[config.mk]
export PLATFORM = ihp-sg13g2
export DESIGN_NAME = serial_frame_tx
export DESIGN_NICKNAME = d
export VERILOG_FILES = /design/src/rtl/serial_frame_tx.sv
export SDC_FILE = /design/constraint.sdc
export NUM_CORES = 1
export LEC_CHECK = 0
export BUFFER_PORTS_ARGS = -buffer_cell sg13g2_buf_2
export CORE_MARGIN = 22
export CORE_UTILIZATION = 25
export CTS_CLUSTER_DIAMETER = 100
export DETAILED_ROUTE_END_ITERATION = 10
export PLACE_DENSITY_LB_ADDON = 0.2
export SETUP_SLACK_MARGIN = 0.2
export SYNTH_ARGS = -nofsm -noshare
export SYNTH_HDL_FRONTEND = slang
export SYNTH_SLANG_ARGS = --single-unit
[constraint.sdc]
create_clock -name clk -period 2.6 [get_ports clk]
set_input_delay 0.52 -clock clk [delete_from_list [all_inputs] [get_ports clk]]
set_output_delay 0.52 -clock clk [all_outputs]
set_load 0.005 [all_outputs]
[src/rtl/serial_frame_tx.sv]
// Buffered serial transmitter: collects DATA_W-bit entries, then sends them
// back-to-back as start/data/stop framed bits on a registered, idle-high line.
module serial_frame_tx #(
    parameter int MAX_BYTES    = 6,
    parameter int CLKS_PER_BIT = 1,
    parameter int DATA_W       = 8
) (
    input  logic                           clk,
    input  logic                           nRst,
    input  logic [DATA_W-1:0]              data,
    input  logic                           get,
    input  logic                           send,
    input  logic                           clear,
    output logic                           tx,
    output logic                           busy,
    output logic                           done,
    output logic [$clog2(MAX_BYTES+1)-1:0] level,
    output logic                           overflow
);

    localparam int LW = $clog2(MAX_BYTES + 1);
    localparam int IW = (MAX_BYTES > 1) ? $clog2(MAX_BYTES) : 1;
    localparam int BW = $clog2(DATA_W);
    localparam int CW = (CLKS_PER_BIT > 1) ? $clog2(CLKS_PER_BIT) : 1;

    typedef enum logic [1:0] {IDLE, START, DATA, STOP} state_e;

    state_e            state_q, state_d;
    logic [CW-1:0]     baud_q, baud_d;
    logic [BW-1:0]     bit_q, bit_d;
    logic [IW-1:0]     byte_q, byte_d;
    logic [LW-1:0]     level_q, level_d;
    logic              ovf_q, ovf_d;
    logic              tx_q, tx_d;
    logic              done_q, done_d;
    logic              wr_en;
    logic              bit_end;
    logic [BW-1:0]     nxt_bit;
    logic [DATA_W-1:0] cur;
    logic [DATA_W-1:0] mem_q [MAX_BYTES];

    assign bit_end = (baud_q == CW'(CLKS_PER_BIT - 1));
    assign nxt_bit = bit_q + BW'(1);
    assign cur     = mem_q[byte_q];

    always_comb begin
        state_d = state_q;
        baud_d  = baud_q;
        bit_d   = bit_q;
        byte_d  = byte_q;
        level_d = level_q;
        ovf_d   = ovf_q;
        tx_d    = tx_q;
        done_d  = 1'b0;
        wr_en   = 1'b0;
        if (clear) begin
            state_d = IDLE;
            level_d = '0;
            ovf_d   = 1'b0;
            tx_d    = 1'b1;
        end else if (state_q == IDLE) begin
            if (get) begin
                if (level_q < LW'(MAX_BYTES)) begin
                    wr_en   = 1'b1;
                    level_d = level_q + LW'(1);
                end else begin
                    ovf_d = 1'b1;
                end
            end
            // level_d already counts a byte appended in this same cycle
            if (send && level_d != '0) begin
                state_d = START;
                baud_d  = '0;
                byte_d  = '0;
                tx_d    = 1'b0;
            end
        end else begin
            if (get) ovf_d = 1'b1;
            baud_d = bit_end ? '0 : baud_q + CW'(1);
            if (bit_end) begin
                unique case (state_q)
                    START: begin
                        state_d = DATA;
                        bit_d   = '0;
                        tx_d    = cur[0];
                    end
                    DATA: begin
                        if (bit_q == BW'(DATA_W - 1)) begin
                            state_d = STOP;
                            tx_d    = 1'b1;
                        end else begin
                            bit_d = nxt_bit;
                            tx_d  = cur[nxt_bit];
                        end
                    end
                    STOP: begin
                        if (LW'(byte_q) + LW'(1) == level_q) begin
                            state_d = IDLE;
                            level_d = '0;
                            done_d  = 1'b1;
                            tx_d    = 1'b1;
                        end else begin
                            state_d = START;
                            byte_d  = byte_q + IW'(1);
                            tx_d    = 1'b0;
                        end
                    end
                    default: state_d = IDLE;
                endcase
            end
        end
    end

    always_ff @(posedge clk or negedge nRst) begin
        if (!nRst) begin
            state_q <= IDLE;
            baud_q  <= '0;
            bit_q   <= '0;
            byte_q  <= '0;
            level_q <= '0;
            ovf_q   <= 1'b0;
            tx_q    <= 1'b1;
            done_q  <= 1'b0;
        end else begin
            state_q <= state_d;
            baud_q  <= baud_d;
            bit_q   <= bit_d;
            byte_q  <= byte_d;
            level_q <= level_d;
            ovf_q   <= ovf_d;
            tx_q    <= tx_d;
            done_q  <= done_d;
        end
    end

    always_ff @(posedge clk) begin
        if (wr_en) mem_q[IW'(level_q)] <= data;
    end

    assign tx       = tx_q;
    assign busy     = (state_q != IDLE);
    assign done     = done_q;
    assign level    = level_q;
    assign overflow = ovf_q;

endmodule

[ihp-sg13g2_excerpts/config.mk]
# Excerpt of ihp-sg13g2/config.mk
# A value set with ?= is a default, which the design's own settings replace.
export DONT_USE_CELLS += \
sg13g2_lgcp_1 \
sg13g2_sighold \
sg13g2_slgcp_1 \
sg13g2_dfrbp_2
export MIN_ROUTING_LAYER    ?= Metal2
export MAX_ROUTING_LAYER    ?= Metal5
[ihp-sg13g2_excerpts/tech.lef]
# Excerpt of ihp-sg13g2/lef/sg13g2_tech.lef
LAYER Metal1
  TYPE ROUTING ;
  DIRECTION HORIZONTAL ;
  PITCH 0.42 ;
  WIDTH 0.16 ;
END Metal1
LAYER Metal2
  TYPE ROUTING ;
  DIRECTION VERTICAL ;
  PITCH 0.48 ;
  WIDTH 0.20 ;
END Metal2
LAYER Metal3
  TYPE ROUTING ;
  DIRECTION HORIZONTAL ;
  PITCH 0.42 ;
  WIDTH 0.20 ;
END Metal3
LAYER Metal4
  TYPE ROUTING ;
  DIRECTION VERTICAL ;
  PITCH 0.48 ;
  WIDTH 0.20 ;
END Metal4
LAYER Metal5
  TYPE ROUTING ;
  DIRECTION HORIZONTAL ;
  PITCH 0.42 ;
  WIDTH 0.20 ;
END Metal5
# Excerpt of ihp-sg13g2/lef/sg13g2_stdcell.lef
SITE CoreSite
  CLASS CORE ;
  SIZE 0.48 BY 3.78 ;
END CoreSite
[ihp-sg13g2_excerpts/setRC.tcl]
# Excerpt of ihp-sg13g2/setRC.tcl
# kohm/um and pF/um, for estimates until the routed wires are extracted.
set_layer_rc -layer Metal2 -resistance 2.53519E-03 -capacitance 1.69121E-04
set_layer_rc -layer Metal3 -resistance 1.54329E-03 -capacitance 1.82832E-04
set_layer_rc -layer Metal4 -resistance 6.31424E-04 -capacitance 1.66454E-04
set_layer_rc -layer Metal5 -resistance 6.84051E-04 -capacitance 8.57431E-05
set_wire_rc -signal -resistance 2.07259E-03 -capacitance 1.73072E-04
set_wire_rc -clock -resistance 2.48603E-03 -capacitance 1.44812E-04
[ihp-sg13g2_excerpts/cells.lib]
/* An excerpt, not the whole library; the values are those that the flow read. Cells: for some kinds
   of gate, the type with the most instances after synthesis of run 1. It also covers part of the
   worst setup path after layout of run 1. Delay tables are given for some arcs of that path, cut to
   the rows and columns near its slews and loads. Where several tables fit an arc's edges, the
   slowest sets its delay; tables that set no delay on this path are left out. Further tables are
   examples, with their first few index points only. Other cells, attributes and tables are omitted.
   */
/* ihp-sg13g2/lib/sg13g2_stdcell_typ_1p20V_25C.lib */
library (sg13g2_stdcell_typ_1p20V_25C) {
  delay_model : table_lookup;
  capacitive_load_unit (1,pf);
  leakage_power_unit : "1pW";
  time_unit : "1ns";
  voltage_unit : "1V";
  nom_temperature : 25;
  nom_voltage : 1.2;
  operating_conditions (sg13g2_stdcell_typ_1p20V_25C) {
    process : 1;
    temperature : 25;
    voltage : 1.2;
  }
  lu_table_template (TIMING_DELAY_7x7ds1) {
    variable_1 : input_net_transition;
    variable_2 : total_output_net_capacitance;
  }
  power_lut_template (passive_POWER_7x1ds1) {
    variable_1 : input_transition_time;
  }
  cell (sg13g2_buf_2) {
    area : 9.072;
    pin (X) {
      direction : "output";
      function : "A";
      timing () {
        related_pin : "A";
        timing_sense : positive_unate;
        timing_type : combinational;
        cell_fall (TIMING_DELAY_7x7ds1) {
          index_1 ("0.0186, 0.0966");
          index_2 ("0.001, 0.0468, 0.078");
          values ( \
            "0.0610477, 0.122568, 0.157706", \
            "0.0973287, 0.160149, 0.195372" \
          );
        }
      }
    }
    pin (A) {
      direction : "input";
      capacitance : 0.00261926;
      rise_capacitance : 0.002663;
      fall_capacitance : 0.00257552;
    }
  }
  cell (sg13g2_dfrbpq_1) {
    area : 48.9888;
    cell_leakage_power : 510.516;
    pin (Q) {
      direction : "output";
      function : "IQ";
    }
    pin (CLK) {
      direction : "input";
      capacitance : 0.00276968;
      rise_capacitance : 0.00296935;
      fall_capacitance : 0.00253673;
      internal_power () {
        rise_power (passive_POWER_7x1ds1) {
          index_1 ("0.0186, 0.0966");
          values ( \
            "0.0110468, 0.0106605" \
          );
        }
      }
    }
    pin (D) {
      direction : "input";
      capacitance : 0.00141962;
      rise_capacitance : 0.00140953;
      fall_capacitance : 0.00142972;
    }
    pin (RESET_B) {
      direction : "input";
      capacitance : 0.00508666;
      rise_capacitance : 0.00509659;
      fall_capacitance : 0.00507838;
    }
    ff (IQ,IQN) {
      clear : "RESET_B'";
      clocked_on : "CLK";
      next_state : "D";
    }
  }
  cell (sg13g2_mux2_1) {
    area : 18.144;
    cell_leakage_power : 246.339;
    pin (X) {
      direction : "output";
      function : "(!S*A0)+(S*A1)";
      timing () {
        related_pin : "S";
        timing_sense : positive_unate;
        timing_type : combinational;
        when : "(!A0 * A1)";
        cell_fall (TIMING_DELAY_7x7ds1) {
          index_1 ("0.3294, 0.6408, 1.263");
          index_2 ("0.001, 0.0234, 0.039");
          values ( \
            "0.194421, 0.265247, 0.302119", \
            "0.242293, 0.319649, 0.357619", \
            "0.305747, 0.394415, 0.434667" \
          );
        }
      }
    }
    pin (A0) {
      direction : "input";
      capacitance : 0.00278055;
      rise_capacitance : 0.00282301;
      fall_capacitance : 0.00273808;
    }
    pin (A1) {
      direction : "input";
      capacitance : 0.00288461;
      rise_capacitance : 0.0029269;
      fall_capacitance : 0.00284232;
    }
    pin (S) {
      direction : "input";
      capacitance : 0.00505031;
      rise_capacitance : 0.00509659;
      fall_capacitance : 0.00500403;
    }
  }
  cell (sg13g2_nand2_2) {
    area : 10.8864;
    pin (Y) {
      direction : "output";
      function : "!(A*B)";
      timing () {
        related_pin : "B";
        timing_sense : negative_unate;
        timing_type : combinational;
        cell_fall (TIMING_DELAY_7x7ds1) {
          index_1 ("0.174, 0.3294");
          index_2 ("0.001, 0.0468");
          values ( \
            "0.0707263, 0.201703", \
            "0.0874377, 0.253501" \
          );
        }
      }
    }
    pin (A) {
      direction : "input";
      capacitance : 0.00559162;
      rise_capacitance : 0.00568422;
      fall_capacitance : 0.00549903;
    }
    pin (B) {
      direction : "input";
      capacitance : 0.00571313;
      rise_capacitance : 0.00595231;
      fall_capacitance : 0.00547395;
    }
  }
  cell (sg13g2_nor2_2) {
    area : 10.8864;
    pin (Y) {
      direction : "output";
      function : "!(A+B)";
      timing () {
        related_pin : "B";
        timing_sense : negative_unate;
        timing_type : combinational;
        cell_rise (TIMING_DELAY_7x7ds1) {
          index_1 ("0.0186, 0.0966, 0.174");
          index_2 ("0.001, 0.0234, 0.039");
          values ( \
            "0.0310609, 0.0993172, 0.144975", \
            "0.0515849, 0.133242, 0.179925", \
            "0.062146, 0.161613, 0.212425" \
          );
        }
      }
    }
    pin (A) {
      direction : "input";
      capacitance : 0.00580332;
      rise_capacitance : 0.0057576;
      fall_capacitance : 0.00584904;
    }
    pin (B) {
      direction : "input";
      capacitance : 0.00560432;
      rise_capacitance : 0.00575112;
      fall_capacitance : 0.00545751;
    }
  }
  cell (sg13g2_o21ai_1) {
    area : 9.072;
    cell_leakage_power : 126.64;
    pin (Y) {
      direction : "output";
      function : "!((A1+A2)*B1)";
    }
    pin (A1) {
      direction : "input";
      capacitance : 0.00337155;
      rise_capacitance : 0.00346418;
      fall_capacitance : 0.00327892;
    }
    pin (A2) {
      direction : "input";
      capacitance : 0.0033406;
      rise_capacitance : 0.00352754;
      fall_capacitance : 0.00315366;
    }
    pin (B1) {
      direction : "input";
      capacitance : 0.00320963;
      rise_capacitance : 0.00329962;
      fall_capacitance : 0.00311964;
    }
  }
}
## Use of the excerpt's cells after synthesis of run 1

Instances and area:

| library cell | number | area (um2) |
|---|---|---|
| dfrbpq_1 | 62 | 3037.3 |
| mux2_1 | 54 | 979.8 |
| o21ai_1 | 17 | 154.2 |
| buf_2 | 7 | 63.5 |
| nand2_2 | 2 | 21.8 |
| nor2_2 | 1 | 10.9 |
| other types (28) | 125 | 1429.6 |
| all cells | 268 | 5697.0 |

## Slew, load and delay along the final worst setup path of run 1

Loads are pin plus wire capacitance. Wire resistance can move a delay away from a plain table lookup.

- Kind: input -> register
- Arrival at the input port: 0.5200 ns

Arcs:

| library cell | timing arc | edge in and out | wire delay to the input (ns) | input transition (ns) | fanout | load capacitance (pF) | arc delay (ns) |
|---|---|---|---|---|---|---|---|
| buf_2 | A->X | fall->fall | 0.0000 | 0.0001 | 8 | 0.0337 | 0.0959 |
| nor3_2 | C->Y | fall->rise | 0.0005 | 0.0631 | 6 | 0.0286 | 0.1864 |
| nand2_2 | B->Y | rise->fall | 0.0004 | 0.2092 | 2 | 0.0128 | 0.1102 |
| nor2_2 | B->Y | fall->rise | 0.0001 | 0.0686 | 4 | 0.0187 | 0.1049 |
| nand3_1 | C->Y | rise->fall | 0.0003 | 0.0981 | 8 | 0.0641 | 0.4669 |
| mux2_1 | S->X | fall->fall | 0.0013 | 0.5360 | 1 | 0.0033 | 0.2338 |

- Arrival: 1.7206 ns
- Required time: 2.7659 ns
- Path slack: 1.0453 ns

==> flow_summary.json, run 1 <==
{
  "status": "complete, but fails checks",
  "violations": "max-fanout violations",
  "synth_top_cell_area_share": 0.533,
  "fin_skew_ps": 3.48,
  "grt_overflow": 0,
  "io_pins": 20,
  "cts_buffers": 17,
  "synth_cell_types": 34,
  "total_power_w": 0.00378,
  "area_growth_pct": 22.3,
  "final_core_util": 0.313,
  "die_area_sq_mm": 0.0380,
  "initial_utilization": 0.256,
  "rows": 39,
  "ys_seq_area_frac": 0.533,
  "cap_violations": 0,
  "tapCellCount": 0,
  "grt_use_total": 0.0377,
  "top_layer": "Metal4",
  "timing.critical_path.cells": "buf_2 -> nor3_2 -> nand2_2 -> nor2_2 -> nand3_1 -> mux2_1",
  "fp.dieW_um": 195,
  "synth_xor_area_frac": 0.00764,
  "gp_congestion": 0.486,
  "cts_root_buf": "buf_8",
  "h-tree-depth": 4,
  "synth_comb_area_leader": "multiplexers",
  "multi_input_area_sq_mm": 0.00245,
  "swShare": 0.206,
  "ys.warnings.count": 1,
  "core-area_sq_mm": 0.0222,
  "worstHoldEndpoint": "overflow",
  "grt_pass1_vias": 2392,
  "drive_above_1_share": 0.115,
  "cp.arrival_ps": 1720,
  "r2r_slack_ps": 1080,
  "critPathKind": "input pin to register",
  "clkPwrFrac": 0.336,
  "fin_nets": 369,
  "timing.slew.headroom": 0.786,
  "clk_pin_slew_ps": 30,
  "setup_viol": 0,
  "hpwl_um": 7320,
  "die-height_um": 195,
  "wl_per_cell_um": 28.7,
  "p_int_w": 0.00300,
  "max_freq_ghz": 0.643,
  "drv_fanout": 1,
  "synthTopCellsByArea": "dfrbpq_1, mux2_1, mux4_1",
  "ant_nets": 0,
  "p_per_area_mw_per_mm2": 542,
  "wl_metal3_um": 5010,
  "antenna_found_initial": 0,
  "tritoncts": "built",
  "rsz0062_at_grt": "false",
  "end_kind": "register",
  "grt_first_pass_wirelength_um": 16000,
  "antenna_cells": 0,
  "synth_compound_area_frac": 0.0653,
  "cts_setup_buffers": 0,
  "post_cts_resized": 0,
  "r2r-end": "mem_q[5][5]",
  "report.final.slew_viol_count": 0,
  "timing.final.crit_period_ps": 1550,
  "syn_area_sq_mm": 0.00570,
  "layoutNonFillerInstCount": 356,
  "combPwrFrac": 0.183,
  "ys_ff_latch": 62,
  "netlist_instances": 268,
  "r2r_cells": 5,
  "avgSynthCellArea_sq_um": 21.3,
  "synth_ff_type": "dfrbpq_1",
  "fin_tns_setup_ps": 0,
  "worstMarginPinSlew_ps": 536,
  "cts_sinks": 62,
  "dr.first_iter.drc_count": 93,
  "wl_metal2_um": 5100,
  "num_vias": 2169,
  "fin_crit_sh": 0.598,
  "grt_max_degree": 17,
  "cts_hold_buffers": 0,
  "placedCellCount": 337,
  "synth_top_cell_by_area": "dfrbpq_1",
  "crit_path_max_fanout": 8,
  "insertion_delay_ps": 290,
  "io_buffers": 19,
  "startpoint_type": "input pin",
  "critical-path-slowest-cell": "nand3_1",
  "max_stage_delay_ps": 470,
  "synthMuxAreaShare": 0.232,
  "pwr-share-seq": 0.481,
  "p_switching_w": 0.000779,
  "via_per_inst": 6.09,
  "drcViolationCount": 0,
  "hold_depth": 2,
  "hold_class": "register to register",
  "drt_first_pass_iters": 4,
  "drt-total-wl_um": 10200,
  "required_ps": 2770,
  "cts_buffer_depth": 2,
  "min_from": "overflow",
  "regArea_sq_mm": 0.00304,
  "p_leak_nw": 994,
  "rr_startpoint": "state_q[0]",
  "synth_simple_gate_area_frac": 0.125,
  "ir_drop_uv": 5620,
  "fillers": 1443,
  "wl_metal4_um": 85,
  "finalHoldViolCount": 0
}
-- worst max-delay path, delay by kind of cell --
family / cells / cell delay (ps)
buffers and inverters: 1 / 100
AND/OR/NAND/NOR: 4 / 870
multiplexers: 1 / 230
-- power by group through the flow --
stage               Combinational, W  Sequential (W)  Clock [W]
floorplan                   0.000557         0.00177          0
global placement            0.000699         0.00183          0
detailed placement          0.000699         0.00183          0
CTS                         0.000704         0.00182    0.00129
global route                0.000765         0.00185    0.00133
finish                      0.000692         0.00182    0.00127
-- synth_stat cells, drive strengths merged, types with 2 or more instances --
master,n
nand2b,5
nand3b,2
nor3,13
buf,17
mux2,54
inv,9
or2,3
nand4,2
o21ai,17
nor2b,5
nand2,7
mux4,9
nor2,14
a21o,2
nor4,6
a21oi,12
a22oi,5
a221oi,2
xnor2,2
dfrbpq,62
or3,2
nand3,8
and2,5
-- stage by stage --
stage	area, sq um	setup slack [ps]	hold slack (ps)
after floorplan	6040	1180	269
after global placement	6210	775	288
after detailed placement	6210	724	287
after CTS	6970	1020	295
after global routing	6970	927	320
final	6970	1050	294
-- kinds of logic after synthesis --
| family | count (synthesis) |
|---|---|
| other | 1 |
| DFF | 62 |
| and+or+nand+nor | 75 |
| buffers and inverters | 26 |
| AOI/OAI and AO/OA | 38 |
| muxes | 63 |
| xor gates and xnor gates | 3 |
-- cells in the final DEF, fill, tap and decap left out, types with 3 or more instances in the layout --
| cell | synthesis | routed |
|---|---|---|
| or2_1 | 3 | 3 |
| and2_1 | 5 | 5 |
| mux2_1 | 54 | 54 |
| nor4_1 | 5 | 5 |
| buf_16 | 0 | 16 |
| nor2b_1 | 5 | 5 |
| mux4_1 | 9 | 9 |
| nand2_1 | 5 | 5 |
| dfrbpq_1 | 62 | 62 |
| nand2b_1 | 5 | 5 |
| a22oi_1 | 5 | 5 |
| nor3_1 | 12 | 12 |
| a21oi_1 | 12 | 12 |
| nor2_1 | 13 | 13 |
| nand3_1 | 8 | 8 |
| tiehi | 1 | 48 |
| o21ai_1 | 17 | 17 |
| inv_1 | 9 | 11 |
| buf_2 | 7 | 19 |
| buf_1 | 8 | 20 |
-- worst max-delay path by stage --
stage | endpoint | cells after the start | from
final | mem_q[5][5] | 6 | clear
after global routing | mem_q[5][5] | 6 | clear
after CTS | mem_q[5][5] | 6 | clear
after detailed placement | mem_q[5][5] | 6 | clear
after global placement | mem_q[5][4] | 6 | clear
after floorplan | mem_q[3][0] | 4 | clear
-- metal layers --
metal / global-route usage / vias to the layer above
Metal3: 0.0685 / 15
Metal1: - / 1154
Metal4: 0 / 0
Metal5: 0 / -
Metal2: 0.0839 / 1000
-- registers in the layout (all words and copies together) (netlist names) --
name      count
mem_q        48
byte_q        3
done          1
tx            1
bit_q         3
state_q       2
level         3
overflow      1
-- layout make-up --
cell class              instances  area share
clock buffers                  17       0.108
clock inverters                 2     0.00156
inverters                       9     0.00703
multi-input cells             179       0.352
flip-flops and latches         62       0.436
tie cells                      48      0.0500
repair buffers                 39      0.0456
No activity file was read; power rests on OpenSTA's default activity.
==> run 2: changes to the inputs <==
==> constraint.sdc (replaced) <==
create_clock -name clk -period 1.6 [get_ports clk]
set_input_delay 0.32 -clock clk [delete_from_list [all_inputs] [get_ports clk]]
set_output_delay 0.32 -clock clk [all_outputs]
set_load 0.005 [all_outputs]
==> run 2 against run 1 <==
Net effect:
- largest cell class unchanged
- worst hold slack got worse by 81 ps
- critical path depth grew 1
- critical path type is now register to register
- via count fell by 0.41%
- non-clock buffer count grew 6
- the flow still finishes with violations (max-fanout violations)
- worst setup slack worse by 700 ps
- critical endpoint is now tx
- power increased by 63%
==> flow_summary.json, run 2 (same netlist as run 1, synthesis figures left out) <==
{
  "pwr-share-seq": 0.481,
  "initial_utilization": 0.256,
  "grt_max_degree": 17,
  "cts_hold_buffers": 0,
  "grt_first_pass_wirelength_um": 16300,
  "max_freq_ghz": 0.796,
  "final_cell_mix": "dfrbpq_1, mux2_1, tiehi, buf_2, buf_1",
  "mostFrequentLayoutCell": "dfrbpq_1",
  "critPathTopFamily": "compound AO/OA/AOI/OAI gates",
  "fin_tns_setup_ps": 0,
  "p_leak_nw": 988,
  "status": "complete, but fails checks",
  "total_power_w": 0.00617,
  "cts_setup_buffers": 0,
  "top_register": "mem_q",
  "violations": "max-fanout violations",
  "die_area_sq_mm": 0.0380,
  "tapCellCount": 0,
  "r2r-end": "tx",
  "via_per_inst": 5.97,
  "gp_congestion": 0.486,
  "cts_sinks": 62,
  "rr_startpoint": "byte_q[1]",
  "dr.first_iter.drc_count": 125,
  "drcViolationCount": 0,
  "worst-path-buf-inv": 1,
  "core-area_sq_mm": 0.0222,
  "drive_above_1_share": 0.135,
  "cts_root_buf": "buf_8",
  "cap_violations": 0,
  "h-tree-depth": 4,
  "fp.dieW_um": 195,
  "holdWs_ps": 213,
  "hold_depth": 2,
  "grt_use_total": 0.0389,
  "drt_first_pass_iters": 3,
  "antenna_found_initial": 0,
  "cts_buffers": 17,
  "cts_buffer_depth": 2,
  "insertion_delay_ps": 290,
  "p_int_w": 0.00489,
  "min_from": "clear",
  "critical-path-slowest-cell": "mux4_1",
  "fin_nets": 375,
  "grt_overflow": 0,
  "antenna_cells": 0,
  "report.final.slew_viol_count": 0,
  "clkPwrFrac": 0.333,
  "die-height_um": 195,
  "timing.final.crit_period_ps": 1260,
  "cp.arrival_ps": 1420,
  "fin_crit_sh": 0.785,
  "tritoncts": "built",
  "swShare": 0.207,
  "hpwl_um": 7590,
  "worstMarginPinSlew_ps": 314,
  "cpMostUsedCell": "o21ai_1",
  "grt_pass1_vias": 2384,
  "largest_reg_flops": 48,
  "hold_class": "input pin to register",
  "clk_pin_slew_ps": 30,
  "required_ps": 1770,
  "p_switching_w": 0.00128,
  "io_pins": 20,
  "startpoint_type": "register",
  "area_growth_pct": 23.5,
  "end_kind": "register",
  "rows": 39,
  "crit_path_max_fanout": 6,
  "fin_skew_ps": 5.82,
  "max_stage_delay_ps": 270,
  "drv_fanout": 1,
  "timing.slew.headroom": 0.875,
  "r2r_slack_ps": 340,
  "combPwrFrac": 0.185,
  "io_buffers": 19,
  "wl_per_cell_um": 28.5,
  "num_vias": 2160,
  "ant_nets": 0,
  "timing.critical_path.cells": "buf_4 -> mux4_1 -> nor3_1 -> nor2_1 -> o21ai_1 -> o21ai_1 -> a21oi_1",
  "finalHoldViolCount": 0,
  "ir_drop_uv": 14300,
  "critPathKind": "register to register",
  "r2r_cells": 7,
  "rsz0062_at_grt": "false",
  "setup_viol": 0,
  "drt-total-wl_um": 10300,
  "p_per_area_mw_per_mm2": 877,
  "worstHoldEndpoint": "overflow"
}
-- run 2: cell count changes in the layout (fill, tap and decap cells not counted) --
cell and change:
buf_4 +1, nor3_2 +1, nor3_1 -1, dfrbpq_2 +1, buf_2 +5, dfrbpq_1 -1
-- run 2: worst register-to-register path: stages, from the launching register on --
cell and delay [ps]:
dfrbpq_1 210, buf_4 170, mux4_1 270, nor3_1 110, nor2_1 60, o21ai_1 100, o21ai_1 130, a21oi_1 90
-- run 2: worst max path at each step --
stage          depth (start not counted)           to  slack, ps  startpoint
3_5_place_dp                           6  mem_q[4][7]        200       clear
3_3_place_gp                           6  mem_q[4][2]        200       clear
2_1_floorplan                          4  mem_q[3][0]        380       clear
5_1_grt                                7           tx        230   byte_q[1]
4_1_cts                                7     level[1]        240   byte_q[0]
6_report                               7           tx        340   byte_q[1]
-- run 2: cell type report --
cell class | instances | area, sq um
repair buffers | 45 | 377
fillers | 1451 | 15200
clock inverters | 2 | 10.9
flip-flops and latches | 62 | 3040
inverters | 9 | 49.0
tie cells | 48 | 348
multi-input cells | 179 | 2460
clock buffers | 17 | 749
-- run 2: through the flow --
stage               cell area [sq um]  instances   util  setup WS (ps)
finish                           7030        362  0.317            344
global route                     7030        362  0.317            228
CTS                              7030        362  0.316            236
detailed placement               6270        343  0.282            201
global placement                 6270        343  0.282            202
floorplan                        6040        315      -            375
-- run 2: timing repair --
action	in CTS	in global routing
setup endpoints to repair	0	4
resized for setup	0	2
hold endpoints to repair	0	0
-- run 2: metal layers --
| layer | wire length [um] | track usage |
|---|---|---|
| Metal5 | 0 | 0 |
| Metal4 | 23 | 0 |
| Metal3 | 5100 | 0.0691 |
| Metal2 | 5210 | 0.0882 |
-- run 2: power by group through the flow --
stage | combinational (W) | clock (W) | sequential, W
2_1_floorplan | 0.000904 | 0 | 0.00288
3_3_place_gp | 0.00114 | 0 | 0.00300
3_5_place_dp | 0.00114 | 0 | 0.00300
4_1_cts | 0.00115 | 0.00209 | 0.00298
5_1_grt | 0.00126 | 0.00216 | 0.00302
6_report | 0.00114 | 0.00206 | 0.00297
==> run 3: changes to the inputs <==
==> constraint.sdc (replaced) <==
create_clock -name clk -period 1.1 [get_ports clk]
set_input_delay 0.22 -clock clk [delete_from_list [all_inputs] [get_ports clk]]
set_output_delay 0.22 -clock clk [all_outputs]
set_load 0.005 [all_outputs]
==> run 3 against run 2 <==
Net effect:
- the run ends with max-fanout violations, negative setup slack unresolved
- worst hold slack worse by 54 ps
- sequential share of layout area is 5.3 points lower
- worst setup slack worse by 350 ps
- global-route usage is 0.36 points higher
- clock skew is 1.5 ps lower
- sequential cell count stayed put
- non-clock buffer count is 49 higher
- cell count is 17% higher
- core utilization is 4.6 points higher
- final area is 14% higher
- register-to-register slack worse by 350 ps
- critical endpoint is now byte_q[0]
==> flow_summary.json, run 3 (same netlist as run 1, synthesis figures left out) <==
{
  "status": "complete, but fails checks",
  "violations": "max-fanout violations, negative setup slack",
  "fin_ws_ps": -10.4,
  "rows": 39,
  "critPathKind": "register to register",
  "dr.first_iter.drc_count": 117,
  "r2r_slack_ps": -10,
  "hpwl_um": 8290,
  "drcViolationCount": 0,
  "end_kind": "register",
  "critPathCapture": "byte_q[0]",
  "tapCellCount": 0,
  "cp.arrival_ps": 1280,
  "cts_buffers": 17,
  "num_vias": 2434,
  "crit_path_max_fanout": 6,
  "min_from": "get",
  "tritoncts": "built",
  "io_buffers": 19,
  "area_growth_pct": 41.3,
  "startpoint_type": "register",
  "largest_reg_flops": 48,
  "ant_nets": 0,
  "drv_fanout": 1,
  "die_area_sq_mm": 0.0380,
  "core-area_sq_mm": 0.0222,
  "antenna_found_initial": 0,
  "finalHoldViolCount": 0,
  "grt_pass1_vias": 2561,
  "via_per_inst": 5.74,
  "max_freq_ghz": 0.901,
  "grt_use_total": 0.0424,
  "rsz0062_at_grt": "true",
  "r2r_cells": 7,
  "final_cell_mix": "mux2_1, dfrbpq_1, buf_1, tiehi, buf_2",
  "required_ps": 1260,
  "hold_class": "input pin to register",
  "worstMarginPinSlew_ps": 192,
  "p_per_area_mw_per_mm2": 1220,
  "antenna_cells": 0,
  "io_pins": 20,
  "timing.slew.headroom": 0.923,
  "cts_sinks": 62,
  "grt_overflow": 0,
  "insertion_delay_ps": 290,
  "die-height_um": 195,
  "mostFrequentLayoutCell": "mux2_1",
  "drt_first_pass_iters": 4,
  "fin_crit_sh": 1.01,
  "report.final.slew_viol_count": 0,
  "r2r-end": "byte_q[0]",
  "fin_skew_ps": 4.34,
  "cts_hold_buffers": 0,
  "gp_congestion": 0.492,
  "p_leak_nw": 947,
  "cap_violations": 0,
  "grt_first_pass_wirelength_um": 17700,
  "drive_above_1_share": 0.250,
  "startpoint": "byte_q[1]",
  "grt_max_degree": 17,
  "cts_buffer_depth": 2,
  "drt-total-wl_um": 11800,
  "top_register": "mem_q",
  "wl_per_cell_um": 27.9,
  "fp.dieW_um": 195,
  "fin_tns_setup_ps": -13.5,
  "setup_viol": 3,
  "initial_utilization": 0.256,
  "rr_startpoint": "byte_q[1]",
  "ir_drop_uv": 16900,
  "cts_root_buf": "buf_8",
  "clk_pin_slew_ps": 30,
  "timing.final.crit_period_ps": 1110,
  "fillers": 1386,
  "h-tree-depth": 4,
  "fin_nets": 424,
  "place_area_sq_mm": 0.00665,
  "design_area_sq_mm": 0.00805
}
-- run 3: repair_timing --
| action | 4_1_cts | 5_1_grt |
|---|---|---|
| resized for setup | 37 | 23 |
| pin swaps | 8 | 13 |
| endpoints found under the hold margin | 0 | 0 |
| setup buffers | 12 | 10 |
| setup endpoints to repair | 62 | 64 |
-- run 3: layout make-up --
| type | instances | area (sq um) | share of cell area |
|---|---|---|---|
| multi-input combinational | 179 | 2560 | 0.318 |
| inverter | 9 | 56.2 | 0.00699 |
| tie | 48 | 348 | 0.0433 |
| clock buffer | 30 | 844 | 0.105 |
| sequential | 62 | 3050 | 0.379 |
| clock inverter | 2 | 10.9 | 0.00135 |
| timing repair buffer | 94 | 1180 | 0.146 |
-- run 3: worst max-delay path, stage by stage, from the launching register on --
cell and delay, ps:
dfrbpq_2 200, buf_8 90, nand2b_1 80, and4_1 120
or3_1 170, a21o_1 150, o21ai_1 100, o21ai_1 70
-- run 3: routing by layer --
metal | global-route usage | vias up | wire length, um
Metal5 | 0 | - | 0
Metal3 | 0.0714 | 38 | 5380
Metal1 | - | 1295 | -
Metal4 | 0 | 0 | 177
Metal2 | 0.101 | 1101 | 6260
-- run 3: worst min path at each step --
stage	end	slack [ps]	depth (start not counted)
after floorplan	overflow	270	2
after global placement	overflow	270	2
after global routing	mem_q[1][3]	150	2
after CTS	overflow	140	3
final	overflow	160	3
after detailed placement	overflow	280	2
-- run 3: power breakdown --
| part | switching, W | internal, W | total (W) |
|---|---|---|---|
| registers | 0.000294 | 0.00401 | 0.00431 |
| logic | 0.000916 | 0.00137 | 0.00229 |
| clock network | 0.000881 | 0.00231 | 0.00319 |
-- run 3: per-stage QoR --
| stage | cells | hold WS, ps | total power, W | util | worst slack (ps) |
|---|---|---|---|---|---|
| after global routing | 424 | 149 | 0.0102 | 0.362 | -82.3 |
| after global placement | 370 | 270 | 0.00622 | 0.299 | -101 |
| after floorplan | 315 | 269 | 0.00560 | - | -24.9 |
| final | 424 | 159 | 0.00978 | 0.362 | -10.4 |
| after detailed placement | 370 | 276 | 0.00622 | 0.299 | -88.6 |
| after CTS | 414 | 139 | 0.00963 | 0.351 | -13.7 |
